$ cat config.mk
export PLATFORM = ihp-sg13g2
export DESIGN_NAME = adpll_gain_sweeper
export DESIGN_NICKNAME = d
export VERILOG_FILES = /design/src/rtl/adpll_gain_sweeper.sv
export SDC_FILE = /design/constraint.sdc
export NUM_CORES = 1
export LEC_CHECK = 0
export CORE_MARGIN = 20
export CORE_UTILIZATION = 49
export DETAILED_ROUTE_END_ITERATION = 12
export DONT_BUFFER_PORTS = 1
export PLACE_DENSITY = 0.66
export SETUP_SLACK_MARGIN = 0.15
export SLEW_MARGIN = 20
export SYNTH_ARGS = -nofsm -noshare
export SYNTH_HDL_FRONTEND = slang
export SYNTH_SLANG_ARGS = --single-unit
$ cat constraint.sdc
create_clock -name fpga_clk_i -period 2.1 [get_ports fpga_clk_i]
set_input_delay 0.105 -clock fpga_clk_i [delete_from_list [all_inputs] [get_ports fpga_clk_i]]
set_output_delay 0.105 -clock fpga_clk_i [all_outputs]
set_load 0.1 [all_outputs]
$ cat src/rtl/adpll_gain_sweeper.sv
// Steps the ADPLL kp/ki gains over a grid and scores each point by its integrated |error|.
// Optional macro GAIN_SWEEP_EARLY_ABORT_EN ends a measurement window early on a large error.
module adpll_gain_sweeper #(
    parameter int KP_WIDTH      = 5,
    parameter int KI_WIDTH      = 7,
    parameter int ERR_WIDTH     = 8,
    parameter int KP_MAX        = 15,
    parameter int KI_MAX        = 15,
    parameter int HOLD_CYCLES   = 16,
    parameter int SETTLE_CYCLES = 4096,
    parameter int MEAS_CYCLES   = 4096,
    parameter int ACC_WIDTH     = 24
`ifdef GAIN_SWEEP_EARLY_ABORT_EN
    , parameter int ABORT_THRESH = 100
`endif
) (
    input  logic                        fpga_clk_i,
    input  logic                        reset_i,
    input  logic                        start_i,
    input  logic                        abort_i,
    input  logic signed [ERR_WIDTH-1:0] error_i,
    output logic                        enable_o,
    output logic [KP_WIDTH-1:0]         kp_o,
    output logic [KI_WIDTH-1:0]         ki_o,
    output logic                        busy_o,
    output logic                        done_o,
    output logic [KP_WIDTH-1:0]         best_kp_o,
    output logic [KI_WIDTH-1:0]         best_ki_o,
    output logic [ACC_WIDTH-1:0]        best_score_o
);

    localparam int CNT_MAX0 = (HOLD_CYCLES > SETTLE_CYCLES) ? HOLD_CYCLES : SETTLE_CYCLES;
    localparam int CNT_MAX  = (CNT_MAX0 > MEAS_CYCLES) ? CNT_MAX0 : MEAS_CYCLES;
    localparam int CNT_W    = $clog2(CNT_MAX + 1);

    localparam logic [KP_WIDTH-1:0] KP_LAST = KP_WIDTH'(KP_MAX);
    localparam logic [KI_WIDTH-1:0] KI_LAST = KI_WIDTH'(KI_MAX);
    localparam logic [KP_WIDTH-1:0] KP_ONE  = KP_WIDTH'(1);
    localparam logic [KI_WIDTH-1:0] KI_ONE  = KI_WIDTH'(1);

    typedef enum logic [2:0] {
        S_IDLE, S_HOLD, S_SETTLE, S_MEASURE, S_COMPARE, S_DONE
    } state_t;

    state_t                 r_state, w_next;
    logic [CNT_W-1:0]       r_cnt;
    logic [KP_WIDTH-1:0]    r_kp, r_best_kp;
    logic [KI_WIDTH-1:0]    r_ki, r_best_ki;
    logic [ACC_WIDTH-1:0]   r_acc, r_best_score;
    logic [ACC_WIDTH-1:0]   w_abs_ext;
    logic                   w_hold_end, w_settle_end, w_meas_end;
    logic                   w_ki_more, w_kp_more, w_spike;

    // Magnitude in ERR_WIDTH unsigned bits, so the most negative code maps to 2^(ERR_WIDTH-1).
    function automatic logic [ERR_WIDTH-1:0] abs_err(input logic [ERR_WIDTH-1:0] e);
        return e[ERR_WIDTH-1] ? (~e + ERR_WIDTH'(1)) : e;
    endfunction

    function automatic logic [ACC_WIDTH-1:0] sat_add(input logic [ACC_WIDTH-1:0] a,
                                                     input logic [ACC_WIDTH-1:0] b);
        logic [ACC_WIDTH:0] s;
        s = {1'b0, a} + {1'b0, b};
        return s[ACC_WIDTH] ? {ACC_WIDTH{1'b1}} : s[ACC_WIDTH-1:0];
    endfunction

    assign w_abs_ext    = {{(ACC_WIDTH-ERR_WIDTH){1'b0}}, abs_err(error_i)};
    assign w_hold_end   = (r_cnt == CNT_W'(HOLD_CYCLES - 1));
    assign w_settle_end = (r_cnt == CNT_W'(SETTLE_CYCLES - 1));
    assign w_meas_end   = (r_cnt == CNT_W'(MEAS_CYCLES - 1));
    assign w_ki_more    = (r_ki < KI_LAST);
    assign w_kp_more    = (r_kp < KP_LAST);

`ifdef GAIN_SWEEP_EARLY_ABORT_EN
    assign w_spike = (r_state == S_MEASURE) && (w_abs_ext > ACC_WIDTH'(ABORT_THRESH));
`else
    assign w_spike = 1'b0;
`endif

    always_ff @(posedge fpga_clk_i) begin
        if (reset_i) begin
            r_state <= S_IDLE;
        end else begin
            r_state <= w_next;
        end
    end

    always_comb begin
        w_next = r_state;
        case (r_state)
            S_IDLE:    if (start_i) w_next = S_HOLD;
            S_HOLD:    if (w_hold_end) w_next = S_SETTLE;
            S_SETTLE:  if (w_settle_end) w_next = S_MEASURE;
            S_MEASURE: if (w_meas_end || w_spike) w_next = S_COMPARE;
            S_COMPARE: w_next = (w_ki_more || w_kp_more) ? S_HOLD : S_DONE;
            S_DONE:    w_next = S_IDLE;
            default:   w_next = S_IDLE;
        endcase
        // Abort overrides everything, including a start arriving in the same cycle.
        if (abort_i) w_next = S_IDLE;
    end

    always_ff @(posedge fpga_clk_i) begin
        if (reset_i || r_state == S_IDLE || w_next != r_state) begin
            r_cnt <= '0;
        end else begin
            r_cnt <= r_cnt + CNT_W'(1);
        end
    end

    always_ff @(posedge fpga_clk_i) begin
        if (reset_i) begin
            r_kp         <= '0;
            r_ki         <= '0;
            r_acc        <= '0;
            r_best_kp    <= '0;
            r_best_ki    <= '0;
            r_best_score <= '1;
        end else if (abort_i) begin
            r_kp <= '0;
            r_ki <= '0;
        end else begin
            case (r_state)
                S_IDLE: begin
                    if (start_i) begin
                        r_kp         <= KP_ONE;
                        r_ki         <= KI_ONE;
                        r_best_score <= '1;
                    end
                end
                S_SETTLE:  r_acc <= '0;
                S_MEASURE: r_acc <= w_spike ? {ACC_WIDTH{1'b1}} : sat_add(r_acc, w_abs_ext);
                S_COMPARE: begin
                    // Strict compare: on a tie the earlier grid point stays best.
                    if (r_acc < r_best_score) begin
                        r_best_score <= r_acc;
                        r_best_kp    <= r_kp;
                        r_best_ki    <= r_ki;
                    end
                    if (w_ki_more) begin
                        r_ki <= r_ki + KI_ONE;
                    end else if (w_kp_more) begin
                        r_ki <= KI_ONE;
                        r_kp <= r_kp + KP_ONE;
                    end
                end
                S_DONE: begin
                    r_kp <= '0;
                    r_ki <= '0;
                end
                default: ;
            endcase
        end
    end

    assign enable_o     = (r_state == S_SETTLE) || (r_state == S_MEASURE) || (r_state == S_COMPARE);
    assign busy_o       = (r_state != S_IDLE);
    assign done_o       = (r_state == S_DONE);
    assign kp_o         = r_kp;
    assign ki_o         = r_ki;
    assign best_kp_o    = r_best_kp;
    assign best_ki_o    = r_best_ki;
    assign best_score_o = r_best_score;

endmodule

Yosys cells after proc, flatten, opt, wreduce, memory -nomap -nowiden
Index checks and enable logic that the tools add are counted.
- bits in registers: 88
- latch bits: 0
- bits in writable memories: 0
- ROM bits: 0
- input bits: 12
- output and inout port bits: 51
- logic and storage cells: 68
- memories: 0
- $add $sub $neg: 5
- multipliers: 0
- divide/modulo/power cells: 0
- magnitude comparators: 3
- equal/unequal tests: 13
- shift operators: 0
- mux-type cells: 21
- bitwise gates (word level): 2
- reductions and logical operators: 16
- operator list (cell ; count):
    24-bit case mux with 2 select lines ; 2
    24-bit 2-to-1 mux ; 3
    24-bit by 8-bit adder with 25-bit output ; 1
    24-bit less-than comparator ; 1
    7-bit 2-to-1 mux ; 3
    7-bit case mux with 3 select lines ; 1
    3-bit 2-to-1 mux ; 6
    5-bit 2-to-1 mux ; 3
    3-bit case mux with 5 select lines ; 1
    5-bit case mux with 3 select lines ; 1
    13-bit by 1-bit adder with 13-bit output (second input constant) ; 1
    13-bit by 12-bit equality test with 1-bit output (second input constant) ; 1
    13-bit by 4-bit equality test with 1-bit output (second input constant) ; 1
    8-bit by 1-bit adder with 8-bit output (second input constant) ; 1
    8-bit 2-to-1 mux ; 1
    2-bit != test (second input constant) ; 4
    8-bit inverter ; 1
    4-bit AND reduction ; 2
    7-bit by 1-bit adder with 7-bit output (second input constant) ; 1
    7-bit by 4-bit less-than comparator with 1-bit output (second input constant) ; 1
    3-bit by 2-bit equality test with 1-bit output (second input constant) ; 2
    3-bit equality test (second input constant) ; 2
    3-bit AND reduction ; 2
    3-bit nonzero test ; 2
    other kinds (11) ; 16

Depth between registers and ports, before layout
Gate-level depths: netlist of the first run.
- depth in word-level cells: 7
- mapped depth: 12
- mapped depth without buffers: 8

Worst setup path before layout of the first run
OpenSTA, ideal clock, no wires.
- path kind: register to register
- start: register r_best_score[12], in the netlist best_score_o[12]
- end: register r_best_ki[2], in the netlist best_ki_o[2]
- library setup time: 0.126 ns
- arrival: 1.644 ns
- data required time: 1.974 ns
- path slack: 0.330 ns
- stages on the path, launching flop included: 12
- path buffers: 3
- clock period less this slack: 1.770 ns
- cell sequence: dfrbpq_1 > xnor2_1 > nand4_1 > nand3_1 > a221oi_1 > a21oi_1 > a221oi_1 > buf_1 > buf_2 > buf_2 > nand2_1 > a21oi_1
- word-level cells in the longest chain between the ends: 2
- ends and longest elaborated chain (element ; RTL line ; text):
    start, declared ; 49 ; logic [ACC_WIDTH-1:0] r_acc, r_best_score;
    start signal, assigned ; 135 ; r_best_score <= r_acc;
    24-bit less-than comparator ; 134 ; if (r_acc < r_best_score) begin
    3-bit AND reduction (no line) ; - ;
    end signal, assigned ; 137 ; r_best_ki <= r_ki;
    end, declared ; 48 ; logic [KI_WIDTH-1:0] r_ki, r_best_ki;
No other way between the ends.
A chain may end at the register's enable or synchronous reset.

Worst setup path after layout of the first run
- start: register r_acc[9]
- end: register r_acc[11]
- word-level cells in the longest chain between the ends: 3
- ends and longest elaborated chain (element ; RTL line ; text):
    start, declared ; 49 ;
    start signal, assigned ; 131 ; S_MEASURE: r_acc <= w_spike ? {ACC_WIDTH{1'b1}} : sat_add(r_acc, w_abs_ext);
    24-bit by 8-bit adder with 25-bit output ; 62 ; s = {1'b0, a} + {1'b0, b};
    24-bit 2-to-1 mux ; 63 ; return s[ACC_WIDTH] ? {ACC_WIDTH{1'b1}} : s[ACC_WIDTH-1:0];
    24-bit case mux with 2 select lines ; 122 ; case (r_state)
No other way between the ends.

==> results of run 1 <==
[cells by family after synthesis]
family | Yosys count | share of synthesized area, %
flops | 82 | 41.1
other cells | 2 | 0.148
xor+xnor | 31 | 4.60
simple gates | 316 | 29.5
compound gates | 145 | 15.2
buf+inv | 108 | 8.66
mux | 4 | 0.742
[power groups by stage]
stage	sequential, mW	combinational (mW)	clock (mW)
2_1_floorplan	2.08	0.120	0
3_3_place_gp	2.07	0.128	0
3_5_place_dp	2.07	0.129	0
4_1_cts	2.05	0.134	1.71
5_1_grt	2.05	0.151	1.77
6_report	2.05	0.138	1.68
[area by class of cell]
| class | instances | share of cell area (%) |
|---|---|---|
| Multi-Input combinational cell | 496 | 43.6 |
| Sequential cell | 82 | 35.7 |
| Clock buffer | 17 | 6.66 |
| Tie cell | 88 | 5.68 |
| Timing Repair Buffer | 83 | 5.66 |
| Inverter | 43 | 2.08 |
| Clock inverter | 14 | 0.677 |
[metrics by stage]
| stage | setup WS [ns] | cells | utilization [%] | power (mW) |
|---|---|---|---|---|
| after floorplan | 0.330 | 774 | - | 2.20 |
| after global placement | 0.277 | 780 | 53.9 | 2.20 |
| after detailed placement | 0.199 | 780 | 53.9 | 2.20 |
| after CTS | 0.179 | 812 | 58.3 | 3.90 |
| after global routing | 0.147 | 823 | 58.8 | 3.97 |
| final | 0.263 | 823 | 58.8 | 3.87 |
[synth_stat cells (11+ instances only)]
cell,instances
buf_1,46
nor3_1,42
dfrbpq_1,82
inv_1,43
and2_1,17
nand2_1,42
nand2b_1,28
nand4_1,18
nor2_1,60
a221oi_1,23
xnor2_1,18
a21oi_1,71
nor2_2,11
xor2_1,13
nor2b_1,25
nand3_1,30
o21ai_1,33
[placed cells by master (no fill, tap or decap), types with 3 or more instances in the layout]
master	instances
xor2_1	13
buf_16	16
a21oi_1	71
a22oi_1	10
nor4_1	9
or4_1	3
nor3_1	42
nor2b_1	25
inv_1	57
nand2b_1	28
and4_1	7
and2_1	17
tiehi	82
o21ai_1	33
nand2_1	42
nor2_1	60
a21o_1	7
nand4_1	18
or3_1	3
buf_2	10
xnor2_1	18
mux2_1	4
tielo	6
or2_1	4
a221oi_1	23
nor2_2	11
dfrbpq_1	82
nand3b_1	8
and3_1	6
buf_1	71
nand3_1	30
[state kept, by name, indices dropped and copies added, names as in the netlist]
name          cells
r_acc            24
best_ki_o         4
r_state           3
best_kp_o         5
r_cnt            13
best_score_o     24
ki_o              4
kp_o              5
[worst paths after layout]
check,startpoint,to,cells past startpoint
hold / removal,reset_i,r_state[2]$_SDFF_PP0_,2
setup reg to reg,r_acc[9]$_SDFFE_PP0P_,r_acc[11]$_SDFFE_PP0P_,8
setup / recovery,r_acc[9]$_SDFFE_PP0P_,r_acc[11]$_SDFFE_PP0P_,8
hold reg to reg,r_cnt[0]$_SDFF_PP0_,r_cnt[0]$_SDFF_PP0_,1
[layer usage]
layer	vias up	GRT usage (%)	share of wire, %
Metal2	2138	20.6	55
Metal1	2599	-	-
Metal3	132	11.3	42
Metal5	-	0	0.016
Metal4	2	0.0545	3.4
[timing repair]
| action | in CTS | in global routing |
|---|---|---|
| setup buffers | 0 | 9 |
| setup endpoints to repair | 0 | 52 |
| resized for setup | 0 | 4 |
| hold endpoints to repair | 12 | 0 |
| hold buffers | 1 | 0 |
==> impl_metrics.tcl, run 1 <==
set metrics [dict create \
    outcome "finished, violations left" \
    failed_checks "fanout limit" \
    crit_family "simple AND/OR/NAND/NOR gates" \
    drt_first_pass_iters 4 \
    numPortBuffers 0 \
    ys_top_cells_by_area "dfrbpq_1 41%, a21oi_1 6.6%, nor2_1 4.5%, nor3_1 3.9%, a221oi_1 3.4%" \
    synthFlopType "dfrbpq_1" \
    required_ns 2.24 \
    clk_latency_ns 0.29 \
    maxSlewHeadroom_pct 76.4 \
    num-nets-final 823 \
    finalSetupViolations 0 \
    path_clk_slew_ns 0.03 \
    place_area_mm2 0.0103 \
    grt_pass1_wl_um 30200 \
    die_w_um 181 \
    area_growth_pct 15.1 \
    finClkSkew_ns 0.00476 \
    fill_cells 1067 \
    endpoint_kind "flip-flop" \
    overflow 0 \
    cts_tree "built" \
    drt_first_iter_violations 242 \
    die_h_um 181 \
    seq_area_mm2 0.00402 \
    p_leak_nw 541 \
    timing.reg2reg.setup_slack_ns 0.26 \
    critical_path.max_stage_delay_ns 0.26 \
    worst_path_max_delay_cell "dfrbpq_1" \
    internal_power_mw 3.24 \
    rsz0062_at_grt "false" \
    multi_input_area_mm2 0.00490 \
    crit_top_cell "and4_1" \
    pwr-share-comb_pct 3.6 \
    grt_max_degree 21 \
    hold_viol 0 \
    grt_pass1_vias 4698 \
    power.switching_mw 0.626 \
    synthCells 688 \
    arrival_ns 1.98 \
    ant_nets 0 \
    yosys_warnings 1 \
    hp-class "in2reg" \
    cts_buffers 17 \
    sequentialPowerShare_pct 53.1 \
    nWellTaps 0 \
    dr_wl_metal3_um 7910 \
    metal4WireLength_um 651 \
    switching_share_pct 16.2 \
    worst_pin_slew_ns 0.591 \
    h-tree-depth 4 \
    rows 36 \
    crit_fanout 8 \
    synth_top_area_share_pct 41.1 \
    synthDominantAreaCellType "dfrbpq_1" \
    netlist_area_mm2 0.00978 \
    gp_congestion 0.509 \
    timing.setup.tns_ns 0 \
    wl_metal2_um 10300 \
    ys_types 37 \
    clock_sinks 82 \
    vias 4871 \
    coreArea_mm2 0.0191 \
    fmax_mhz 544 \
    drv_cap 0 \
    avgViaCountPerCell 5.92 \
    ioPinCount 63 \
    drc 0 \
    root_buffer "buf_8" \
    clockBufferDepth 2 \
    pwr-share-clk_pct 43.4 \
    fp.dieArea_mm2 0.0329 \
    finalMaxSlewViolations 0 \
    layout-drive-gt1-share_pct 5.22 \
    critical_path_class "reg2reg" \
    antenna_found_initial 0 \
    ys_ff_latch 82 \
    antenna_cells 0 \
    drv_fanout 1 \
    wl_per_cell_um 23.0 \
    ir_drop_uv 3670 \
    wl_um 18900 \
    fin_hold_ws_ns 0.0457 \
    design_area_mm2 0.0113 \
    start_kind "flip-flop" \
    path_buf_inv 1 \
    syn_area_per_cell_um2 14.2 \
    fin_crit_sh_pct 87.5 \
    path_cells "and4_1, and4_1, and4_1, and3_1, nand3_1, buf_4, and3_1, a221oi_1" \
    min_period_ns 1.84 \
    initial_core_util_pct 51.1 \
    p_per_area_mw_per_mm2 344 \
    synth-seq-area-share_pct 41.1 \
    dpl.hpwl_um 14700 \
    grt_usage_pct 7.74 \
]
(Power assumes the default switching activity.)
==> inputs of run 2 (changes only) <==
--- a/config.mk
+++ b/config.mk
@@ -5,11 +5,13 @@
 export SDC_FILE = /design/constraint.sdc
 export NUM_CORES = 1
 export LEC_CHECK = 0
+export CELL_PAD_IN_SITES_DETAIL_PLACEMENT = 0
+export CELL_PAD_IN_SITES_GLOBAL_PLACEMENT = 1
 export CORE_MARGIN = 20
 export CORE_UTILIZATION = 49
 export DETAILED_ROUTE_END_ITERATION = 12
 export DONT_BUFFER_PORTS = 1
-export PLACE_DENSITY = 0.66
+export PLACE_DENSITY_LB_ADDON = 0.1
 export SETUP_SLACK_MARGIN = 0.15
 export SLEW_MARGIN = 20
 export SYNTH_ARGS = -nofsm -noshare
==> run 2 against run 1 <==
  * The run still ends with fanout limit unresolved
  * Register-to-register slack is essentially flat
  * Total power grew 0.66%
  * First-iteration DRC count grew 10%
  * Sequential power is essentially flat
  * Setup slack better by 0.015 ns
  * Clock-buffer cell count unchanged
  * Sequential cell count unchanged
  * Cell count shrank 0.12%
  * Clock power barely moved
  * Via count is 0.25% higher
  * Critical path type unchanged
  * Largest cell class unchanged
==> impl_metrics.tcl, run 2 (same netlist as run 1, synthesis figures left out) <==
set metrics [dict create \
    pwr-share-comb_pct 3.5 \
    internal_power_mw 3.25 \
    design_area_mm2 0.0113 \
    finClkSkew_ns 0.0105 \
    grt_pass1_vias 4670 \
    overflow 0 \
    vias 4883 \
    finalMaxSlewViolations 0 \
    grt_usage_pct 7.98 \
    power.switching_mw 0.651 \
    clock_sinks 82 \
    pwr-share-clk_pct 43.8 \
    coreArea_mm2 0.0191 \
    sequentialPowerShare_pct 52.7 \
    seq_area_mm2 0.00402 \
    dr_wl_metal3_um 8390 \
    wl_metal2_um 10700 \
    die_h_um 181 \
    drt_first_pass_iters 4 \
    hold_viol 0 \
    root_buffer "buf_8" \
    h-tree-depth 4 \
    num-nets-final 822 \
    ant_nets 0 \
    fill_cells 1089 \
    ir_drop_uv 5090 \
    clockBufferDepth 2 \
    wl_per_cell_um 23.7 \
    antenna_cells 0 \
    cts_buffers 17 \
    min_period_ns 1.82 \
    multi_input_area_mm2 0.00491 \
    numPortBuffers 0 \
    timing.setup.tns_ns 0 \
    layout-drive-gt1-share_pct 5.47 \
    drv_cap 0 \
    hp-class "in2reg" \
    die_w_um 181 \
    grt_max_degree 21 \
    ioPinCount 63 \
    finalSetupViolations 0 \
    place_area_mm2 0.0103 \
    initial_core_util_pct 51.1 \
    p_per_area_mw_per_mm2 346 \
    wl_um 19400 \
    avgViaCountPerCell 5.94 \
    critical_path_class "reg2reg" \
    outcome "finished, violations left" \
    drc 0 \
    failed_checks "fanout limit" \
    metal4WireLength_um 348 \
    switching_share_pct 16.7 \
    drv_fanout 1 \
    fmax_mhz 549 \
    worst_pin_slew_ns 0.583 \
    required_ns 2.24 \
    crit_fanout 8 \
    nWellTaps 0 \
    endpoint_kind "flip-flop" \
    p_leak_nw 535 \
    final_cell_mix "82 x dfrbpq_1, 82 x tiehi, 71 x a21oi_1, 71 x buf_1, 58 x nor2_1" \
    fin_crit_sh_pct 86.8 \
    grt_pass1_wl_um 30500 \
    area_growth_pct 15.0 \
    clk_latency_ns 0.30 \
    rows 36 \
    gp_congestion 0.513 \
    fp.dieArea_mm2 0.0329 \
    path_clk_slew_ns 0.03 \
    maxSlewHeadroom_pct 76.7 \
    cts_tree "built" \
    drt_first_iter_violations 267 \
    start_kind "flip-flop" \
    dpl.hpwl_um 14700 \
    rsz0062_at_grt "true" \
    arrival_ns 1.97 \
    antenna_found_initial 0 \
]
## run 2: cell types whose count changed in the layout (fill, tap and decap cells not counted)
cell,change
and3_1,-1
and3_2,+1
buf_2,-1
nor2_1,-2
nor2_2,+2
## run 2: what timing repair did
action,in CTS,in global routing
hold buffers,1,0
setup buffers,2,6
endpoints found under the setup margin,2,38
pin swaps,1,3
endpoints found under the hold margin,12,0
gates resized for setup,0,6
## run 2: layer usage
metal,share of wire (%),up-vias,track usage [%]
Metal5,0,-,0
Metal4,1.8,0,0.0136
Metal3,43,76,12.1
Metal2,55,2211,20.8
Metal1,-,2596,-
## run 2: worst paths after layout
check | slack (ns) | from | cells past startpoint | endpoint
min reg2reg | 0.28 | kp_o[4]$_SDFFE_PP0P_ | 2 | kp_o[4]$_SDFFE_PP0P_
max reg2reg | 0.28 | r_acc[9]$_SDFFE_PP0P_ | 8 | r_acc[13]$_SDFFE_PP0P_
max | 0.28 | r_acc[9]$_SDFFE_PP0P_ | 8 | r_acc[13]$_SDFFE_PP0P_
min | 0.01 | abort_i | 3 | r_acc[8]$_SDFFE_PP0P_
## run 2: power by group through the flow
stage	Sequential [mW]	Clock (mW)	Combinational [mW]
floorplan	2.08	0	0.120
global placement	2.07	0	0.128
detailed placement	2.07	0	0.129
CTS	2.05	1.73	0.133
global route	2.05	1.79	0.152
finish	2.05	1.71	0.138
## run 2: area by class of cell
cell class	count	share of cell area, %
Clock buffer	17	6.66
Clock inverter	14	0.677
Inverter	43	2.08
Multi-Input combinational cell	496	43.6
Sequential cell	82	35.7
Tie cell	88	5.68
Timing Repair Buffer	82	5.58
## run 2: through the flow
step                      instances  hold slack (ns)  setup WS (ns)  power (mW)  util [%]
final                           822           0.0148          0.278        3.90      58.8
after floorplan                 774            0.285          0.330        2.20         -
after CTS                       814           0.0320          0.193        3.92      58.4
after global routing            822           0.0107          0.139        4.00      58.8
after detailed placement        780            0.185          0.174        2.20      53.9
after global placement          780            0.183          0.220        2.20      53.9
## run 2: worst max-delay path, cell delays in order, from the launching register on
cell and delay (ns):
dfrbpq_1 0.26, and4_1 0.22, and4_1 0.23, and4_1 0.23, and3_1 0.20, nand3_1 0.10, buf_4 0.11, and3_2 0.14
a221oi_1 0.17
==> inputs of run 3 (changes only) <==
--- a/config.mk
+++ b/config.mk
@@ -7,6 +7,7 @@
 export LEC_CHECK = 0
 export CELL_PAD_IN_SITES_DETAIL_PLACEMENT = 0
 export CELL_PAD_IN_SITES_GLOBAL_PLACEMENT = 1
+export CORE_ASPECT_RATIO = 0.6
 export CORE_MARGIN = 20
 export CORE_UTILIZATION = 49
 export DETAILED_ROUTE_END_ITERATION = 12
==> run 3 against run 2 <==
  * The flow still finishes with violations (fanout limit)
  * Cell count grew 1.5%
  * Critical path depth up 3
  * Global-route usage rose by 0.47 points
  * Setup slack worse by 0.018 ns
  * Total power hardly changed
  * Die area rose by 1.1%
  * Worst hold slack improved by 0.022 ns
  * Sequential cell count unchanged
  * Fmax shrank 0.96%
  * Critical path type unchanged
  * Critical endpoint is now r_acc[21]$_SDFFE_PP0P_
==> impl_metrics.tcl, run 3 (same netlist as run 1, synthesis figures left out) <==
set metrics [dict create \
    cts_tree "built" \
    required_ns 2.25 \
    r2r_start "r_acc[5]$_SDFFE_PP0P_" \
    crit_fanout 8 \
    final_cell_mix "82 x tiehi, 82 x buf_1, 78 x dfrbpq_1" \
    hp-class "in2reg" \
    finClkSkew_ns 0.00934 \
    pwr-share-clk_pct 43.7 \
    internal_power_mw 3.25 \
    cts_buffers 17 \
    p_per_area_mw_per_mm2 342 \
    vias 5037 \
    overflow 0 \
    initial_core_util_pct 50.8 \
    drc 0 \
    p_leak_nw 545 \
    drt_first_pass_iters 4 \
    ant_nets 0 \
    maxSlewHeadroom_pct 77.6 \
    hold_viol 0 \
    numPortBuffers 0 \
    timing.setup.tns_ns 0 \
    clock_sinks 82 \
    gp_congestion 0.520 \
    drv_fanout 1 \
    r2r_end "r_acc[21]$_SDFFE_PP0P_" \
    outcome "finished, violations left" \
    antenna_cells 0 \
    clk_latency_ns 0.30 \
    arrival_ns 1.99 \
    start_kind "flip-flop" \
    rsz0062_at_grt "true" \
    drt_first_iter_violations 271 \
    area_growth_pct 16.5 \
    grt_pass1_vias 5047 \
    num-nets-final 834 \
    crit_family "compound AO/OA/AOI/OAI gates" \
    rr_worst_depth 11 \
    finalSetupViolations 0 \
    nWellTaps 0 \
    timing.reg2reg.setup_slack_ns 0.26 \
    switching_share_pct 16.6 \
    hold_path_depth 3 \
    finalMaxSlewViolations 0 \
    critical_path_class "reg2reg" \
    layout-drive-gt1-share_pct 6.00 \
    hp-start "error_i[0]" \
    pwr-share-comb_pct 3.6 \
    path_cells "buf_1, or3_1, mux2_1, nand4_1, a221oi_1, o21ai_1, a21oi_2, buf_4, buf_1, a22oi_1, a221oi_1" \
    drv_cap 0 \
    multi_input_area_mm2 0.00491 \
    dp_cells 783 \
    failed_checks "fanout limit" \
    worst_pin_slew_ns 0.563 \
    power_mw 3.89 \
    sequentialPowerShare_pct 52.7 \
    ioPinCount 63 \
    antenna_found_initial 0 \
    fill_cells 1057 \
    seq_area_mm2 0.00402 \
    min_period_ns 1.84 \
    grt_usage_pct 8.45 \
    endpoint_kind "flip-flop" \
    fp.dieArea_mm2 0.0332 \
    grt_pass1_wl_um 32500 \
    instances_no_fill 834 \
    power.switching_mw 0.647 \
    critical_path.max_stage_delay_ns 0.24 \
    fin_crit_sh_pct 87.6 \
    hold_end "r_acc[0]$_SDFFE_PP0P_" \
    root_buffer "buf_8" \
    grt_max_degree 21 \
    dpl.hpwl_um 15900 \
    path_clk_slew_ns 0.03 \
    clockBufferDepth 2 \
    avgViaCountPerCell 6.04 \
    die_w_um 222 \
    ir_drop_uv 8120 \
    worst_path_max_delay_cell "dfrbpq_1" \
    rows 28 \
    fmax_mhz 543 \
    h-tree-depth 4 \
    wl_um 20600 \
    fin_hold_ws_ns 0.0371 \
    die_h_um 149 \
    path_buf_inv 3 \
    wl_per_cell_um 24.7 \
    coreArea_mm2 0.0193 \
]
[run 3: cell count changes in the layout (fill, tap and decap cells not counted), moves of 2 or more]
cell	before	now
buf_2	9	6
dfrbpq_1	82	78
buf_4	1	3
buf_1	71	82
buf_8	1	3
dfrbpq_2	0	4
[run 3: through the flow]
stage                     setup slack, ns  instance area, um2  util [%]
final                               0.260               11400      59.2
after detailed placement            0.171               10400      53.8
after floorplan                     0.330               10400         -
after CTS                           0.175               11200      58.3
after global routing                0.145               11400      59.2
after global placement              0.246               10400      53.8
[run 3: power groups by stage]
stage | registers (mW) | clock network, mW | logic (mW)
after floorplan | 2.08 | 0 | 0.120
after global routing | 2.05 | 1.79 | 0.154
after CTS | 2.05 | 1.73 | 0.135
after global placement | 2.07 | 0 | 0.129
final | 2.05 | 1.70 | 0.140
after detailed placement | 2.07 | 0 | 0.130
[run 3: area by class of cell]
type / instances / share of cell area (%)
Multi-Input combinational cell: 496 / 43.1
Sequential cell: 82 / 35.3
Timing Repair Buffer: 94 / 6.64
Clock buffer: 17 / 6.58
Tie cell: 88 / 5.61
Inverter: 43 / 2.05
Clock inverter: 14 / 0.669
[run 3: routing by layer]
layer | GRT usage, % | vias up | routed length (um)
Metal1 | - | 2618 | -
Metal2 | 17.9 | 2297 | 9410
Metal3 | 15.9 | 122 | 10700
Metal4 | 0.108 | 0 | 548
Metal5 | 0 | - | 0
[run 3: how the worst max path moves through the flow]
stage / start / to / slack, ns / depth (start not counted)
after floorplan: best_score_o[12]$_SDFFE_PP1P_ / best_ki_o[2]$_SDFFE_PP0P_ / 0.33 / 11
after global placement: r_acc[9]$_SDFFE_PP0P_ / r_acc[16]$_SDFFE_PP0P_ / 0.25 / 7
after detailed placement: r_acc[9]$_SDFFE_PP0P_ / r_acc[19]$_SDFFE_PP0P_ / 0.17 / 8
after CTS: best_score_o[12]$_SDFFE_PP1P_ / best_score_o[21]$_SDFFE_PP1P_ / 0.17 / 11
after global routing: best_score_o[12]$_SDFFE_PP1P_ / best_score_o[21]$_SDFFE_PP1P_ / 0.14 / 11
final: r_acc[5]$_SDFFE_PP0P_ / r_acc[21]$_SDFFE_PP0P_ / 0.26 / 11
[run 3: worst min-delay path: stages]
cell	delay, ns
nor2b_1	0.06
a22oi_1	0.07
o21ai_1	0.06
[run 3: repair_timing]
item / 4_1_cts / 5_1_grt
pin swaps: 1 / 8
gates resized for setup: 0 / 14
hold endpoints to repair: 12 / 0
endpoints found under the setup margin: 4 / 54
hold buffers: 1 / 0
setup buffers: 2 / 15
